File: config.mk
export PLATFORM = ihp-sg13g2
export DESIGN_NAME = sevenseg_scan_driver
export DESIGN_NICKNAME = d
export VERILOG_FILES = /design/src/rtl/sevenseg_pkg.sv /design/src/rtl/sevenseg_scan_timer.sv /design/src/rtl/sevenseg_scan_driver.sv
export SDC_FILE = /design/constraint.sdc
export NUM_CORES = 1
export LEC_CHECK = 0
export ABC_CLOCK_PERIOD_IN_PS = 1450
export BUFFER_PORTS_ARGS = -buffer_cell sg13g2_buf_2
export CORE_MARGIN = 24
export CORE_UTILIZATION = 53
export CTS_BUF_LIST = sg13g2_buf_4
export DETAILED_ROUTE_END_ITERATION = 8
export PLACE_DENSITY = 0.79
export SYNTH_ARGS = -nofsm -noshare
export SYNTH_HDL_FRONTEND = slang
export SYNTH_SLANG_ARGS = --single-unit
export TNS_END_PERCENT = 5
File: constraint.sdc
create_clock -name clk -period 1.45 [get_ports clk]
set_clock_uncertainty 0.15 [all_clocks]
set_input_delay 0.145 -clock clk [delete_from_list [all_inputs] [get_ports clk]]
set_output_delay 0.145 -clock clk [all_outputs]
set_load 0.05 [all_outputs]
File: src/rtl/sevenseg_pkg.sv
// sevenseg_pkg: shared constants and helpers for the seven-segment scan driver
package sevenseg_pkg;
  localparam logic [3:0] BLANK_CODE = 4'hF;
  localparam int MAX_DIGITS = 8;
  typedef enum logic {PH_GUARD, PH_DRIVE} phase_e;
  function automatic logic [3:0] digit_nibble(input logic [4*MAX_DIGITS-1:0] vec, input logic [2:0] idx);
    return vec[{idx, 2'b00} +: 4];
  endfunction
  function automatic logic en_level(input logic asserted, input logic active_low);
    return asserted ^ active_low;
  endfunction
endpackage

File: src/rtl/sevenseg_scan_timer.sv
// sevenseg_scan_timer: slot/digit counters, frame wrap and guard-phase flag
//   clk, rst      : clock, async active-high reset
//   o_digit_idx   : digit currently being scanned
//   o_wrap_frame  : last cycle of the last digit slot
//   o_guard       : slot is still in its all-off guard window
module sevenseg_scan_timer #(
  parameter int NUM_DIGITS  = 4,
  parameter int REFRESH_DIV = 50000,
  parameter int GUARD       = 500,
  parameter int SW          = 16,
  parameter int DW          = 2
) (
  input  logic          clk,
  input  logic          rst,
  output logic [DW-1:0] o_digit_idx,
  output logic          o_wrap_frame,
  output logic          o_guard
);
  logic [SW-1:0] r_slot_cnt;
  logic [DW-1:0] r_digit_idx;
  logic          w_slot_wrap;
  logic          w_last_digit;
  assign w_slot_wrap  = r_slot_cnt == SW'(REFRESH_DIV - 1);
  assign w_last_digit = r_digit_idx == DW'(NUM_DIGITS - 1);
  assign o_wrap_frame = w_slot_wrap && w_last_digit;
  assign o_guard      = (GUARD > 0) && (r_slot_cnt < SW'(GUARD));
  assign o_digit_idx  = r_digit_idx;
  always_ff @(posedge clk or posedge rst) begin
    if (rst) begin
      r_slot_cnt  <= '0;
      r_digit_idx <= '0;
    end else begin
      r_slot_cnt <= w_slot_wrap ? '0 : r_slot_cnt + SW'(1);
      if (w_slot_wrap) r_digit_idx <= w_last_digit ? '0 : r_digit_idx + DW'(1);
    end
  end
endmodule

File: src/rtl/sevenseg_scan_driver.sv
// sevenseg_scan_driver: time-multiplexed digit scanner feeding sevenseg_data_driver
//   clk, rst       : clock, async active-high reset
//   i_value        : digit codes, nibble i = digit i (digit 0 rightmost)
//   i_load         : strobe capturing i_value for the next frame
//   i_blank_lz     : suppress leading zeros
//   o_digit_data   : code for the current digit (BLANK_CODE when off)
//   o_digit_en     : one-hot digit enables in asserted polarity
//   o_frame_start  : pulse on the first output cycle of digit 0
//   o_pending      : captured value waiting for the frame boundary
module sevenseg_scan_driver
  import sevenseg_pkg::*;
#(
  parameter int NUM_DIGITS    = 4,
  parameter int REFRESH_DIV   = 50000,
  parameter int GUARD         = 500,
  parameter int EN_ACTIVE_LOW = 1
) (
  input  logic                    clk,
  input  logic                    rst,
  input  logic [4*NUM_DIGITS-1:0] i_value,
  input  logic                    i_load,
  input  logic                    i_blank_lz,
  output logic [3:0]              o_digit_data,
  output logic [NUM_DIGITS-1:0]   o_digit_en,
  output logic                    o_frame_start,
  output logic                    o_pending
);
  localparam int SW = REFRESH_DIV > 1 ? $clog2(REFRESH_DIV) : 1;
  localparam int DW = $clog2(NUM_DIGITS);
  localparam int VW = 4 * NUM_DIGITS;
  localparam logic ACT_LOW = EN_ACTIVE_LOW != 0;
  localparam logic [NUM_DIGITS-1:0] EN_OFF = {NUM_DIGITS{ACT_LOW}};
  logic [DW-1:0]         w_digit_idx;
  logic                  w_wrap_frame;
  logic                  w_guard;
  phase_e                w_phase;
  logic [NUM_DIGITS:0]   w_zero_above;
  logic [NUM_DIGITS-1:0] w_onehot;
  logic [NUM_DIGITS-1:0] w_en_nxt;
  logic                  w_blank;
  logic [3:0]            w_data_nxt;
  logic [VW-1:0]         r_frame;
  logic [VW-1:0]         r_pend;
  logic                  r_pending;
  logic                  r_wrap_d;
  logic                  r_frame_start;
  logic [3:0]            r_digit_data;
  logic [NUM_DIGITS-1:0] r_digit_en;
  sevenseg_scan_timer #(
    .NUM_DIGITS (NUM_DIGITS),
    .REFRESH_DIV(REFRESH_DIV),
    .GUARD      (GUARD),
    .SW         (SW),
    .DW         (DW)
  ) u_timer (
    .clk         (clk),
    .rst         (rst),
    .o_digit_idx (w_digit_idx),
    .o_wrap_frame(w_wrap_frame),
    .o_guard     (w_guard)
  );
  assign w_phase = w_guard ? PH_GUARD : PH_DRIVE;
  // w_zero_above[i]: nibbles i..NUM_DIGITS-1 of the shown frame are all zero
  assign w_zero_above[NUM_DIGITS] = 1'b1;
  assign w_onehot = NUM_DIGITS'(1) << w_digit_idx;
  assign w_blank  = i_blank_lz && (w_digit_idx != '0) && w_zero_above[w_digit_idx];
  assign w_data_nxt = w_blank ? BLANK_CODE : digit_nibble(32'(r_frame), 3'(w_digit_idx));
  for (genvar g = 0; g < NUM_DIGITS; g++) begin : g_digit
    assign w_zero_above[g] = w_zero_above[g+1] && (r_frame[4*g +: 4] == 4'h0);
    assign w_en_nxt[g] = en_level(w_onehot[g] && (w_phase == PH_DRIVE) && !w_blank, ACT_LOW);
  end
  // frame_start lags wrap by two cycles so it lines up with the registered
  // outputs of slot 0 / digit 0 rather than with the counters
  always_ff @(posedge clk or posedge rst) begin
    if (rst) begin
      r_frame       <= '0;
      r_pend        <= '0;
      r_pending     <= 1'b0;
      r_wrap_d      <= 1'b0;
      r_frame_start <= 1'b0;
      r_digit_data  <= BLANK_CODE;
      r_digit_en    <= EN_OFF;
    end else begin
      r_wrap_d      <= w_wrap_frame;
      r_frame_start <= r_wrap_d;
      r_digit_data  <= w_data_nxt;
      r_digit_en    <= w_en_nxt;
      if (i_load) r_pend <= i_value;
      if (w_wrap_frame) r_frame <= i_load ? i_value : r_pending ? r_pend : r_frame;
      r_pending <= !w_wrap_frame && (i_load || r_pending);
    end
  end
  assign o_digit_data  = r_digit_data;
  assign o_digit_en    = r_digit_en;
  assign o_frame_start = r_frame_start;
  assign o_pending     = r_pending;
endmodule

File: ihp-sg13g2_excerpts/config.mk
# Some lines of ihp-sg13g2/config.mk
# A value set with ?= is a default, which the design's own settings replace.
export DONT_USE_CELLS += \
sg13g2_lgcp_1 \
sg13g2_sighold \
sg13g2_slgcp_1 \
sg13g2_dfrbp_2
export IO_PLACER_V ?= Metal2
export IO_PLACER_H ?= Metal3
export CORE_MARGIN ?= 17.5
export PLACE_DENSITY ?= 0.65
export MIN_ROUTING_LAYER    ?= Metal2
export MAX_ROUTING_LAYER    ?= Metal5
File: ihp-sg13g2_excerpts/tech.lef
# Some lines of ihp-sg13g2/lef/sg13g2_tech.lef
LAYER Metal2
  TYPE ROUTING ;
  DIRECTION VERTICAL ;
  PITCH 0.48 ;
  WIDTH 0.20 ;
END Metal2
LAYER Metal3
  TYPE ROUTING ;
  DIRECTION HORIZONTAL ;
  PITCH 0.42 ;
  WIDTH 0.20 ;
END Metal3
LAYER Metal4
  TYPE ROUTING ;
  DIRECTION VERTICAL ;
  PITCH 0.48 ;
  WIDTH 0.20 ;
END Metal4
LAYER Metal5
  TYPE ROUTING ;
  DIRECTION HORIZONTAL ;
  PITCH 0.42 ;
  WIDTH 0.20 ;
END Metal5
# Some lines of ihp-sg13g2/lef/sg13g2_stdcell.lef
SITE CoreSite
  CLASS CORE ;
  SIZE 0.48 BY 3.78 ;
END CoreSite
File: ihp-sg13g2_excerpts/setRC.tcl
# Some lines of ihp-sg13g2/setRC.tcl
# Resistance in kohm and capacitance in pF, per um of wire. Final timing uses extracted values instead.
set_layer_rc -layer Metal2 -resistance 2.53519E-03 -capacitance 1.69121E-04
set_layer_rc -layer Metal3 -resistance 1.54329E-03 -capacitance 1.82832E-04
set_layer_rc -layer Metal4 -resistance 6.31424E-04 -capacitance 1.66454E-04
set_layer_rc -layer Metal5 -resistance 6.84051E-04 -capacitance 8.57431E-05
set_wire_rc -signal -resistance 2.07259E-03 -capacitance 1.73072E-04
set_wire_rc -clock -resistance 2.48603E-03 -capacitance 1.44812E-04
File: ihp-sg13g2_excerpts/cells.lib
/* An excerpt, not the whole library; the values are those that the flow read. It holds, for a
   selection of cell families, the type with the most total area after synthesis of run 1. It also
   covers part of the worst setup path after layout of run 1. Some of that path's arcs have their
   delay table, with only the index points near the path's slews and loads. Of an arc's conditions,
   only those that set its delay on the path are kept. Other cells, attributes and tables are
   omitted. */
/* ihp-sg13g2/lib/sg13g2_stdcell_typ_1p20V_25C.lib */
library (sg13g2_stdcell_typ_1p20V_25C) {
  delay_model : table_lookup;
  capacitive_load_unit (1,pf);
  leakage_power_unit : "1pW";
  time_unit : "1ns";
  voltage_unit : "1V";
  nom_temperature : 25;
  nom_voltage : 1.2;
  operating_conditions (sg13g2_stdcell_typ_1p20V_25C) {
    process : 1;
    temperature : 25;
    voltage : 1.2;
  }
  lu_table_template (TIMING_DELAY_7x7ds1) {
    variable_1 : input_net_transition;
    variable_2 : total_output_net_capacitance;
  }
  cell (sg13g2_buf_1) {
    area : 7.2576;
    pin (X) {
      direction : "output";
      function : "A";
      timing () {
        related_pin : "A";
        timing_sense : positive_unate;
        timing_type : combinational;
        cell_rise (TIMING_DELAY_7x7ds1) {
          index_1 ("0.0186, 0.0966");
          index_2 ("0.001, 0.0234, 0.039");
          values ( \
            "0.0497009, 0.115315, 0.158891", \
            "0.0829743, 0.149228, 0.192875" \
          );
        }
      }
    }
    pin (A) {
      direction : "input";
      capacitance : 0.00226339;
      rise_capacitance : 0.00229273;
      fall_capacitance : 0.00223405;
    }
  }
  cell (sg13g2_dfrbpq_1) {
    area : 48.9888;
    cell_leakage_power : 510.516;
    pin (Q) {
      direction : "output";
      function : "IQ";
      timing () {
        related_pin : "CLK";
        timing_sense : non_unate;
        timing_type : rising_edge;
        cell_fall (TIMING_DELAY_7x7ds1) {
          index_1 ("0.0186, 0.0966, 0.174");
          index_2 ("0.001, 0.0234");
          values ( \
            "0.154285, 0.209118", \
            "0.191894, 0.246853", \
            "0.217177, 0.272107" \
          );
        }
      }
    }
    pin (CLK) {
      direction : "input";
      capacitance : 0.00276968;
      rise_capacitance : 0.00296935;
      fall_capacitance : 0.00253673;
    }
    pin (D) {
      direction : "input";
      capacitance : 0.00141962;
      rise_capacitance : 0.00140953;
      fall_capacitance : 0.00142972;
    }
    pin (RESET_B) {
      direction : "input";
      capacitance : 0.00508666;
      rise_capacitance : 0.00509659;
      fall_capacitance : 0.00507838;
    }
    ff (IQ,IQN) {
      clear : "RESET_B'";
      clocked_on : "CLK";
      next_state : "D";
    }
  }
  cell (sg13g2_inv_1) {
    area : 5.4432;
    cell_leakage_power : 63.0032;
    pin (Y) {
      direction : "output";
      function : "!(A)";
    }
    pin (A) {
      direction : "input";
      capacitance : 0.00286745;
      rise_capacitance : 0.0029192;
      fall_capacitance : 0.00281571;
    }
  }
  cell (sg13g2_mux2_1) {
    area : 18.144;
    cell_leakage_power : 246.339;
    pin (X) {
      direction : "output";
      function : "(!S*A0)+(S*A1)";
    }
    pin (A0) {
      direction : "input";
      capacitance : 0.00278055;
      rise_capacitance : 0.00282301;
      fall_capacitance : 0.00273808;
    }
    pin (A1) {
      direction : "input";
      capacitance : 0.00288461;
      rise_capacitance : 0.0029269;
      fall_capacitance : 0.00284232;
    }
    pin (S) {
      direction : "input";
      capacitance : 0.00505031;
      rise_capacitance : 0.00509659;
      fall_capacitance : 0.00500403;
    }
  }
  cell (sg13g2_mux2_2) {
    area : 19.9584;
    pin (X) {
      direction : "output";
      function : "(!S*A0)+(S*A1)";
      timing () {
        related_pin : "S";
        timing_sense : negative_unate;
        timing_type : combinational;
        when : "(A0 * !A1)";
        cell_fall (TIMING_DELAY_7x7ds1) {
          index_1 ("0.0186, 0.0966");
          index_2 ("0.001, 0.0468");
          values ( \
            "0.15996, 0.238554", \
            "0.193317, 0.272163" \
          );
        }
      }
    }
    pin (A0) {
      direction : "input";
      capacitance : 0.00277208;
      rise_capacitance : 0.00281155;
      fall_capacitance : 0.0027326;
    }
    pin (A1) {
      direction : "input";
      capacitance : 0.00287527;
      rise_capacitance : 0.00291488;
      fall_capacitance : 0.00283566;
    }
    pin (S) {
      direction : "input";
      capacitance : 0.00504218;
      rise_capacitance : 0.0050886;
      fall_capacitance : 0.00499575;
    }
  }
  cell (sg13g2_nor2_1) {
    area : 7.2576;
    cell_leakage_power : 82.9235;
    pin (Y) {
      direction : "output";
      function : "!(A+B)";
    }
    pin (A) {
      direction : "input";
      capacitance : 0.00304068;
      rise_capacitance : 0.00301218;
      fall_capacitance : 0.00306918;
    }
    pin (B) {
      direction : "input";
      capacitance : 0.00291906;
      rise_capacitance : 0.00299277;
      fall_capacitance : 0.00284534;
    }
  }
  cell (sg13g2_nor3_2) {
    area : 16.3296;
    pin (Y) {
      direction : "output";
      function : "!(A+B+C)";
      timing () {
        related_pin : "C";
        timing_sense : negative_unate;
        timing_type : combinational;
        cell_rise (TIMING_DELAY_7x7ds1) {
          index_1 ("0.0186, 0.0966");
          index_2 ("0.001, 0.0468, 0.078");
          values ( \
            "0.0462979, 0.253526, 0.390759", \
            "0.0695274, 0.282839, 0.420789" \
          );
        }
      }
    }
    pin (A) {
      direction : "input";
      capacitance : 0.00575969;
      rise_capacitance : 0.00569391;
      fall_capacitance : 0.00582547;
    }
    pin (B) {
      direction : "input";
      capacitance : 0.0057518;
      rise_capacitance : 0.00575015;
      fall_capacitance : 0.00575344;
    }
    pin (C) {
      direction : "input";
      capacitance : 0.00557185;
      rise_capacitance : 0.00574315;
      fall_capacitance : 0.00540054;
    }
  }
  cell (sg13g2_or4_1) {
    area : 14.5152;
    pin (X) {
      direction : "output";
      function : "(A+B+C+D)";
      timing () {
        related_pin : "C";
        timing_sense : positive_unate;
        timing_type : combinational;
        cell_fall (TIMING_DELAY_7x7ds1) {
          index_1 ("0.0186, 0.0966, 0.174");
          index_2 ("0.001, 0.0234");
          values ( \
            "0.166238, 0.252877", \
            "0.191865, 0.279143", \
            "0.213231, 0.301363" \
          );
        }
      }
    }
    pin (A) {
      direction : "input";
      capacitance : 0.00258785;
      rise_capacitance : 0.00260102;
      fall_capacitance : 0.00257468;
    }
    pin (B) {
      direction : "input";
      capacitance : 0.00249715;
      rise_capacitance : 0.00253225;
      fall_capacitance : 0.00246206;
    }
    pin (C) {
      direction : "input";
      capacitance : 0.00246439;
      rise_capacitance : 0.00251537;
      fall_capacitance : 0.00241342;
    }
    pin (D) {
      direction : "input";
      capacitance : 0.00238229;
      rise_capacitance : 0.00248657;
      fall_capacitance : 0.00227801;
    }
  }
  cell (sg13g2_or4_2) {
    area : 16.3296;
    pin (X) {
      direction : "output";
      function : "(A+B+C+D)";
      timing () {
        related_pin : "B";
        timing_sense : positive_unate;
        timing_type : combinational;
        cell_fall (TIMING_DELAY_7x7ds1) {
          index_1 ("0.0186, 0.0966");
          index_2 ("0.001, 0.0468");
          values ( \
            "0.226724, 0.332151", \
            "0.253257, 0.358617" \
          );
        }
      }
    }
    pin (A) {
      direction : "input";
      capacitance : 0.00256792;
      rise_capacitance : 0.0025786;
      fall_capacitance : 0.00255723;
    }
    pin (B) {
      direction : "input";
      capacitance : 0.00249513;
      rise_capacitance : 0.00252724;
      fall_capacitance : 0.00246302;
    }
    pin (C) {
      direction : "input";
      capacitance : 0.0024635;
      rise_capacitance : 0.00251222;
      fall_capacitance : 0.00241478;
    }
    pin (D) {
      direction : "input";
      capacitance : 0.00237806;
      rise_capacitance : 0.00248319;
      fall_capacitance : 0.00227294;
    }
  }
  cell (sg13g2_xnor2_1) {
    area : 14.5152;
    cell_leakage_power : 194.767;
    pin (Y) {
      direction : "output";
      function : "!(A^B)";
    }
    pin (A) {
      direction : "input";
      capacitance : 0.00562179;
      rise_capacitance : 0.00565498;
      fall_capacitance : 0.0055886;
    }
    pin (B) {
      direction : "input";
      capacitance : 0.00508831;
      rise_capacitance : 0.00510961;
      fall_capacitance : 0.00506701;
    }
  }
}
======== The excerpt's cells in the synthesized netlist of run 1 ========
instances and area
  cell type                      number  area of all instances (um2)
  dfrbpq_1                       61      2,988.3
  mux2_1                         26      471.7
  xnor2_1                        13      188.7
  mux2_2                         6       119.8
  nor2_1                         16      116.1
  inv_1                          15      81.6
  or4_2                          2       32.7
  nor3_2                         1       16.3
  buf_1                          2       14.5
  or4_1                          1       14.5
  types not in the excerpt (17)  52      640.5
  total                          195     4,684.8

======== Cell delays on the worst setup path of the routed design of run 1 ========
With extracted wires. A load is pins plus wire; the timer also models wire resistance, so a delay can differ from the table's value at that load.
launch
  path kind ............................... register -> register
  clock arrival at the launching flip-flop .. 0.2758 ns
arcs
  cell type  timing arc  edge in and out  wire delay to the input (ns)  input slew (ns)  fanout  output load (pF)  cell delay (ns)  output arrival (ns)
  dfrbpq_1   CLK->Q      rise->fall       0.0000                        0.0427           3       0.0137            0.1970           0.4728
  or4_1      C->X        fall->fall       0.0001                        0.0503           2       0.0073            0.2010           0.6740
  or4_2      B->X        fall->fall       0.0001                        0.0538           2       0.0127            0.2656           0.9397
  nor3_2     C->Y        fall->rise       0.0003                        0.0665           1       0.0106            0.1048           1.0448
  buf_8      A->X        rise->rise       0.0001                        0.1047           7       0.0372            0.1105           1.1554
  buf_1      A->X        rise->rise       0.0003                        0.0344           1       0.0117            0.0877           1.2434
  mux2_2     S->X        rise->fall       0.0002                        0.0559           1       0.0018            0.1772           1.4208
end of the path
  arrival time ............................ 1.4208 ns
  required time ........................... 1.4562 ns
  slack ................................... 0.0354 ns

==> results of run 1 <==
[logic make-up after synthesis]
kind of cell | Yosys count | share of synthesized area (%)
AOI/OAI and AO/OA | 3 | 0.6971
xor gates and xnor gates | 16 | 4.957
buffers and inverters | 21 | 3.253
DFF | 61 | 63.79
muxes | 36 | 15.88
and+or+nand+nor | 58 | 11.43
[critical path, cell delays in order, from the launching register on]
cell	delay, ns
dfrbpq_1	0.20
or4_1	0.20
or4_2	0.27
nor3_2	0.10
buf_8	0.11
buf_1	0.09
mux2_2	0.18
[registers in the layout, indices dropped and copies added, names as in the netlist]
register / count
o_pending: 1
o_digit_data: 4
r_pend: 16
u_timer.r_slot_cnt: 16
r_frame: 16
u_timer.o_digit_idx: 2
o_digit_en: 4
o_frame_start: 1
r_wrap_d: 1
[metal layers]
metal / vias to the layer above / part of all wire [%] / track usage, %
Metal3: 32 / 44 / 8.491
Metal4: 5 / 3.0 / 0.04667
Metal1: 926 / - / -
Metal5: - / 0.39 / 0
Metal2: 775 / 53 / 14.19
[placed cells by master, fill, tap and decap left out, types with 9 or more instances in the layout]
cell type      instances
xnor2_1               13
dfrbpq_1              60
buf_1                 32
dlygate4sd3_1         18
buf_4                 17
nor4_1                 9
inv_1                 17
mux2_1                26
nor2_1                16
nand2_1                9
buf_2                 32
[power by group]
part	switching, uW	internal (uW)	total (uW)
logic	50.2	70.3	121
clock network	370	431	800
registers	7.79	2280	2290
[cell usage after synthesis (4+ instances only)]
library cell,n
mux4_1,4
nor4_1,9
inv_1,15
nand2_1,9
mux2_1,26
nand4_1,4
nor3_1,5
dfrbpq_1,61
xnor2_1,13
mux2_2,6
nor2_1,16
nand3_1,5
[repair_timing]
action / CTS / global route
endpoints found under the setup margin: 0 / 10
hold endpoints to repair: 19 / 0
hold buffers: 18 / 0
setup buffers: 0 / 7
resized for setup: 0 / 2
[worst min path at each step]
| stage | cells after the start | endpoint |
|---|---|---|
| 2_1_floorplan | 0 | o_frame_start |
| 3_3_place_gp | 0 | o_frame_start |
| 3_5_place_dp | 0 | o_frame_start |
| 4_1_cts | 3 | o_pending |
| 5_1_grt | 2 | r_pend[15] |
| 6_report | 3 | o_pending |
[cell type report]
| cell class | instances | area [um^2] | area share (%) |
|---|---|---|---|
| clock inverters | 3 | 16.33 | 0.2843 |
| multi-input cells | 113 | 1544 | 26.88 |
| clock buffers | 17 | 246.8 | 4.296 |
| flip-flops and latches | 61 | 2990 | 52.05 |
| repair buffers | 84 | 863.7 | 15.03 |
| inverters | 15 | 83.46 | 1.453 |
[through the flow]
step / area, um^2 / utilization [%] / setup TNS [ns] / cells
floorplan: 4687 / - / -0.3125 / 195
global placement: 5131 / 60.43 / 0 / 248
detailed placement: 5131 / 60.43 / 0 / 248
CTS: 5688 / 66.99 / 0 / 286
global route: 5744 / 67.65 / -0.01453 / 293
finish: 5744 / 67.65 / 0 / 293
==> metrics.cfg, run 1 <==
[floorplanning]
fp.dieH_um = 142.0
tap-cell-count = 0
num_rows = 24
die_w_um = 142.0
die_area_mm2 = 0.02017
start_util_pct = 55.17
ioPinCount = 30
core_mm2 = 0.008491

[outcome]
status = finished with violations
violations = fanout limit

[sta]
holdWs_ns = 0.01721
max_slew_margin_pct = 90.27
post-route-period-util_pct = 97.56
tightest_slew_ns = 0.2439
drv_fanout = 1
finalHoldViolCount = 0
fin_crit_ns = 1.415
max_freq_ghz = 0.7069
setup_violations = 0
worst_slack_ns = 0.03543
drv_slew = 0

[critical_path]
critPathRequiredTime_ns = 1.46
path_max_fanout = 7
critPathKind = reg -> reg
reg2regPathDepth = 6
crit_path_end_kind = register
critPathLaunchType = register
rrSetupSlack_ns = 0.04
crit_start = u_timer.r_slot_cnt[12]
regToRegEndpoint = r_frame[1]
timing.rr.start = u_timer.r_slot_cnt[12]
worstPathArrival_ns = 1.42
endpoint = r_frame[1]

[routing]
dr_wl_metal4_um = 223
metal3_length_um = 3238
drt-initial-drc-count = 134
ant_nets = 0
drt-metal2-wl_um = 3939
drc = 0
wirelength_um = 7430
vias = 1738
firstDrtPassIters = 4
wl_per_cell_um = 25.36
via_per_inst = 5.932

[power_and_ir_drop]
cellPowerDensity_mw_per_mm2 = 558.5
max-vdd-ir-drop_mv = 3.408
power_uw = 3208
p_leak_uw = 0.2085

[clock_network]
clockBufferDepth = 2
clk_pin_slew_ns = 0.04
cts.sinks = 61
cts_root_buffer = buf_4
numCtsBuffers = 17
insertion_delay_ns = 0.28
h-tree-depth = 4
cts_tree = built

[yosys]
syn_nets = 215
synthesis.area_mm2 = 0.004685
synth_top_area_share_pct = 63.79
synth_area_leaders = dfrbpq_1 64%, mux2_1 10%, xnor2_1 4.0%
ys_ff_latch = 61
synth.yosys.seq_area_share_pct = 63.79
yosys.area.top_type = dfrbpq_1
ys_types = 27
synth_ff_type = dfrbpq_1
syn_area_per_cell_um2 = 24.02
ys_warn_count = 1
synthCells = 195

[global_route]
grt_first_pass_wirelength_um = 11920
antenna_found_initial = 0
grt_max_degree = 17
gr-usage-all-layers_pct = 5.518
grt_overflow = 0
grt_pass1_vias = 1871

[hold_path]
hold_class = in -> reg
min_from = i_load

[placement]
place.gp.congestion = 0.5175
dp_slack_ns = 0.03194
hpwl_um = 5169
portBuffers = 29

[cells_and_area]
areaGrowthSynthToFinish_pct = 22.62
drive_gt1_share_pct = 21.16
fin_nets = 312
num-fill-cells = 387
num_antenna_cells = 0

[run]
max_cap_violations = 0

(Power assumes the default switching activity.)
==> inputs of run 2 (changes only) <==
==> constraint.sdc (replaced) <==
create_clock -name clk -period 1.45 [get_ports clk]
set_clock_uncertainty 0.15 [all_clocks]
set_input_delay 0.29 -clock clk [delete_from_list [all_inputs] [get_ports clk]]
set_output_delay 0.29 -clock clk [all_outputs]
set_load 0.05 [all_outputs]
==> run 2 against run 1 <==
- the run still ends with fanout limit unresolved
- sequential share of layout area is 3.2 points higher
- via count decreased by 7.2%
- clock power about the same
- critical endpoint is now r_frame[14]
- total power decreased by 0.91%
==> metrics.cfg, run 2 (synthesis gave the netlist of run 1 again) <==
[sta]
drv_slew = 0  ; unchanged
finalHoldViolCount = 0  ; unchanged
post-route-period-util_pct = 96.20  ; -1.4 points
fin_crit_ns = 1.395  ; -0.01963 ns
drv_fanout = 1  ; unchanged
holdWs_ns = 0.05052  ; +0.03331 ns
max_slew_margin_pct = 88.66  ; -1.6 points
tns_ns = 0  ; unchanged
setup_violations = 0  ; unchanged
tightest_slew_ns = 0.2845  ; +0.04059 ns
rsz0062_at_grt = yes
max_freq_ghz = 0.7169  ; +1.4%

[floorplanning]
num_rows = 24  ; unchanged
start_util_pct = 55.17  ; unchanged
fp.dieH_um = 142.0  ; unchanged
core_mm2 = 0.008491  ; unchanged
tap-cell-count = 0  ; unchanged
die_w_um = 142.0  ; unchanged
die_area_mm2 = 0.02017  ; unchanged
ioPinCount = 30  ; unchanged

[clock_network]
numCtsBuffers = 17  ; unchanged
cts.sinks = 61  ; unchanged
insertion_delay_ns = 0.28  ; about the same
clockBufferDepth = 2  ; unchanged
ctsHoldBuffers = 0  ; -18
cts_root_buffer = buf_4
h-tree-depth = 4  ; unchanged
clk_pin_slew_ns = 0.04  ; about the same
cts_tree = built

[global_route]
grt_first_pass_wirelength_um = 11000  ; -7.7%
grt_pass1_vias = 1752  ; -6.4%
grt_overflow = 0  ; unchanged
gr-usage-all-layers_pct = 5.112  ; -0.41 points
grt_max_degree = 17  ; unchanged
antenna_found_initial = 0  ; unchanged

[cells_and_area]
fin_nets = 289  ; -7.4%
num_antenna_cells = 0  ; unchanged
final_cell_mix = 61 x dfrbpq_1, 30 x buf_2, 28 x buf_1
final_common_cell = dfrbpq_1
areaGrowthSynthToFinish_pct = 15.41
drive_gt1_share_pct = 22.22  ; +1.1 points
reg_top3 = r_frame x16, r_pend x16, u_timer.r_slot_cnt x16
fin_cells = 270  ; -7.8%
final_core_util_pct = 63.68  ; -4.0 points
num-fill-cells = 398  ; +2.8%

[routing]
drt-initial-drc-count = 92  ; -31%
firstDrtPassIters = 4  ; unchanged
wirelength_um = 6824  ; -8.2%
vias = 1612  ; -7.2%
wl_per_cell_um = 25.27  ; -0.33%
via_per_inst = 5.970  ; +0.65%
ant_nets = 0  ; unchanged
drc = 0  ; unchanged

[placement]
place.gp.congestion = 0.5162  ; -0.25%
hpwl_um = 5239  ; +1.3%
dp_cells = 250  ; +0.81%
portBuffers = 29  ; unchanged

[critical_path]
critPathLaunchType = register
worstPathArrival_ns = 1.40  ; -0.02 ns
critPathKind = reg -> reg
crit_path_end_kind = register
path_max_fanout = 6  ; -1
critPathRequiredTime_ns = 1.46  ; about the same

[hold_path]
hold_class = reg -> reg

[power_and_ir_drop]
power_uw = 3179  ; -0.91%
max-vdd-ir-drop_mv = 3.195  ; -6.3%
p_leak_uw = 0.2268  ; +8.8%
cellPowerDensity_mw_per_mm2 = 588.0  ; +5.3%

[outcome]
violations = fanout limit
status = finished with violations

[run]
max_cap_violations = 0  ; unchanged

## run 2: cell count changes in the layout (fill, tap and decap cells not counted)
cell / delta
buf_1: -4
dfrbpq_1: +1
dlygate4sd3_1: -18
buf_4: +2
buf_8: -1
dfrbpq_2: -1
buf_2: -2
## run 2: final timing paths
| path | from | endpoint | slack (ns) | cells after the start |
|---|---|---|---|---|
| setup / recovery | u_timer.r_slot_cnt[12] | r_frame[14] | 0.06 | 5 |
| hold / removal | r_wrap_d | o_frame_start | 0.05 | 0 |
| setup reg to reg | u_timer.r_slot_cnt[12] | r_frame[14] | 0.06 | 5 |
| hold reg to reg | r_wrap_d | o_frame_start | 0.05 | 0 |
| max in group asynchronous | rst | u_timer.r_slot_cnt[7] | 0.66 | 4 |
| min in group asynchronous | rst | r_frame[15] | 0.14 | 2 |
## run 2: critical path, stage by stage, from the launching register on
cell and delay (ns):
dfrbpq_1 0.20, or4_1 0.20, or4_2 0.23, nor3_2 0.16, buf_4 0.17, mux2_2 0.18
## run 2: timing repair
item                       in CTS  in global routing
setup buffers                   0                  0
resized for setup               0                  1
setup endpoints to repair       0                 14
## run 2: per-layer routing
metal / GRT usage, % / wire length, um / vias to the layer above
Metal5: 0 / 0 / -
Metal4: 0 / 101 / 0
Metal3: 8.224 / 3202 / 20
Metal2: 12.72 / 3520 / 712
Metal1: - / - / 880
## run 2: layout make-up
class	instances	area [um^2]	share of cell area, %
clock buffer	17	246.8	4.564
clock inverter	3	16.33	0.3020
inverter	15	83.46	1.544
multi-input combinational	113	1544	28.56
sequential	61	2988	55.27
timing repair buffer	61	528.0	9.765
## run 2: through the flow
| stage | worst slack, ns | cell area (um^2) |
|---|---|---|
| finish | 0.05506 | 5407 |
| global route | -0.02257 | 5407 |
| CTS | 0.02372 | 5401 |
| detailed placement | 0.03184 | 5138 |
| global placement | 0.04863 | 5138 |
| floorplan | -0.03125 | 4687 |
## run 2: where the power goes
group          switching (uW)  internal [uW]  total, uW
logic                    46.7           46.5       93.2
clock network             369            431        799
registers                6.93           2280       2290
total                     422           2760       3180
==> inputs of run 3 (changes only) <==
==> constraint.sdc (replaced) <==
create_clock -name clk -period 1.45 [get_ports clk]
set_clock_uncertainty 0.15 [all_clocks]
set_input_delay 0.2175 -clock clk [delete_from_list [all_inputs] [get_ports clk]]
set_output_delay 0.2175 -clock clk [all_outputs]
set_load 0.05 [all_outputs]
==> run 3 against run 2 <==
- cell count grew 5.6%
- highest routed layer unchanged
- critical path type unchanged
- sequential share of layout area is 2.3 points lower
- combinational power increased by 22%
- largest cell class unchanged
- clock power is 0.8% lower
- critical path depth grew 1
- setup slack better by 0.00081 ns
- the run still ends with fanout limit unresolved
- worst hold slack lost 0.030 ns
- total power is 0.45% higher
- first-iteration DRC count stayed put
==> metrics.cfg, run 3 (synthesis gave the netlist of run 1 again) <==
[sta]
post-route-period-util_pct = 96.15  ; about the same
drv_slew = 0  ; unchanged
tightest_slew_ns = 0.2911  ; +0.006665 ns
finalHoldViolCount = 0  ; unchanged
max_slew_margin_pct = 88.39  ; -0.27 points
max_freq_ghz = 0.7173  ; about the same
setup_violations = 0  ; unchanged
drv_fanout = 1  ; unchanged
fin_crit_ns = 1.394  ; -0.0008122 ns

[outcome]
status = finished with violations
violations = fanout limit

[routing]
firstDrtPassIters = 4  ; unchanged
vias = 1649  ; +2.3%
drc = 0  ; unchanged
ant_nets = 0  ; unchanged
wirelength_um = 6803  ; -0.31%
wl_per_cell_um = 23.87  ; -5.6%
drt-initial-drc-count = 92  ; unchanged
via_per_inst = 5.786  ; -3.1%

[critical_path]
crit_path_end_kind = register
path_max_fanout = 6  ; unchanged
path_buf_inv = 2  ; +1
critPathKind = reg -> reg
critPathRequiredTime_ns = 1.46  ; about the same
critPathTopFamily = simple AND/OR/NAND/NOR gates
cpMaxStageDelayCell = or4_2
path_cells = or4_1, or4_2, nor3_2, buf_8, buf_1, mux2_2
rrSetupSlack_ns = 0.06  ; about the same
critPathLaunchType = register
cp_slowest_stage_delay_ns = 0.24  ; about the same
worstPathArrival_ns = 1.40  ; about the same

[clock_network]
clk_pin_slew_ns = 0.04  ; about the same
cts.sinks = 61  ; unchanged
cts_tree = built
clockBufferDepth = 2  ; unchanged
h-tree-depth = 4  ; unchanged
cts_root_buffer = buf_4
insertion_delay_ns = 0.28  ; about the same
postCtsResizedCells = 0  ; unchanged
numCtsBuffers = 17  ; unchanged

[floorplanning]
start_util_pct = 55.17  ; unchanged
die_area_mm2 = 0.02017  ; unchanged
fp.dieH_um = 142.0  ; unchanged
core_mm2 = 0.008491  ; unchanged
die_w_um = 142.0  ; unchanged
tap-cell-count = 0  ; unchanged
num_rows = 24  ; unchanged
ioPinCount = 30  ; unchanged

[run]
max_cap_violations = 0  ; unchanged

[cells_and_area]
drive_gt1_share_pct = 21.40  ; -0.82 points
num_antenna_cells = 0  ; unchanged
final_cell_mix = 61 x dfrbpq_1, 32 x buf_2, 29 x buf_1
areaGrowthSynthToFinish_pct = 20.37
final_common_cell = dfrbpq_1
reg_top3 = r_frame x16, r_pend x16, u_timer.r_slot_cnt x16
fin_area_mm2 = 0.005639  ; +4.3%
fin_cells = 285  ; +5.6%
fin_nets = 304  ; +5.2%

[global_route]
antenna_found_initial = 0  ; unchanged
grt_overflow = 0  ; unchanged
grt_max_degree = 17  ; unchanged
gr-usage-all-layers_pct = 4.945  ; -0.17 points
grt_first_pass_wirelength_um = 10530  ; -4.3%
grt_pass1_vias = 1727  ; -1.4%

[placement]
portBuffers = 29  ; unchanged
placed_area_mm2 = 0.005133  ; -0.11%
hpwl_um = 5038  ; -3.8%
place.gp.congestion = 0.5176  ; +0.27%
dp_cells = 248  ; -0.80%

[hold_path]
hold_class = in -> reg

[power_and_ir_drop]
cellPowerDensity_mw_per_mm2 = 566.3  ; -3.7%
p_leak_uw = 0.2203  ; -2.8%
max-vdd-ir-drop_mv = 4.476  ; +40%

run 3: per-layer routing:
layer	global-route usage [%]	up-vias	wire, um
Metal1	-	905	-
Metal2	12.09	729	3583
Metal3	8.117	15	3145
Metal4	0	0	74
Metal5	0	-	0
run 3: where the power goes:
part           internal [uW]  switching [uW]
Sequential              2280            7.22
Combinational           63.4            50.2
Clock                    430             362
Total                   2770             420
run 3: worst paths after layout:
path / from / to / cells past startpoint
setup reg to reg: u_timer.r_slot_cnt[10] / r_frame[15] / 6
min in group asynchronous: rst / u_timer.o_digit_idx[0] / 2
hold / removal: i_value[4] / r_pend[4] / 2
setup / recovery: u_timer.r_slot_cnt[10] / r_frame[15] / 6
hold reg to reg: r_wrap_d / o_frame_start / 0
max in group asynchronous: rst / r_frame[4] / 4
run 3: layout make-up:
type,count,area (um^2)
clock inverter,3,16.33
fill,367,2852
multi-input combinational,113,1544
clock buffer,17,246.8
inverter,15,83.46
timing repair buffer,76,760.2
sequential,61,2988
run 3: through the flow:
stage | TNS, ns | total power, uW | worst slack, ns | hold slack [ns] | util [%]
after detailed placement | 0 | 2402 | 0.03814 | 0.03813 | 60.45
after global routing | -0.001118 | 3302 | -0.001118 | 0.001837 | 66.41
final | 0 | 3193 | 0.05587 | 0.02096 | 66.41
after global placement | 0 | 2400 | 0.05762 | 0.03474 | 60.45
after CTS | 0 | 3208 | 0.03585 | 0.0005574 | 64.70
after floorplan | -0.3125 | 2362 | -0.03125 | 0.03358 | -
run 3: repair_timing:
action,4_1_cts,5_1_grt
endpoints found under the setup margin,0,8
endpoints found under the hold margin,6,7
setup buffers,0,4
hold buffers,6,7
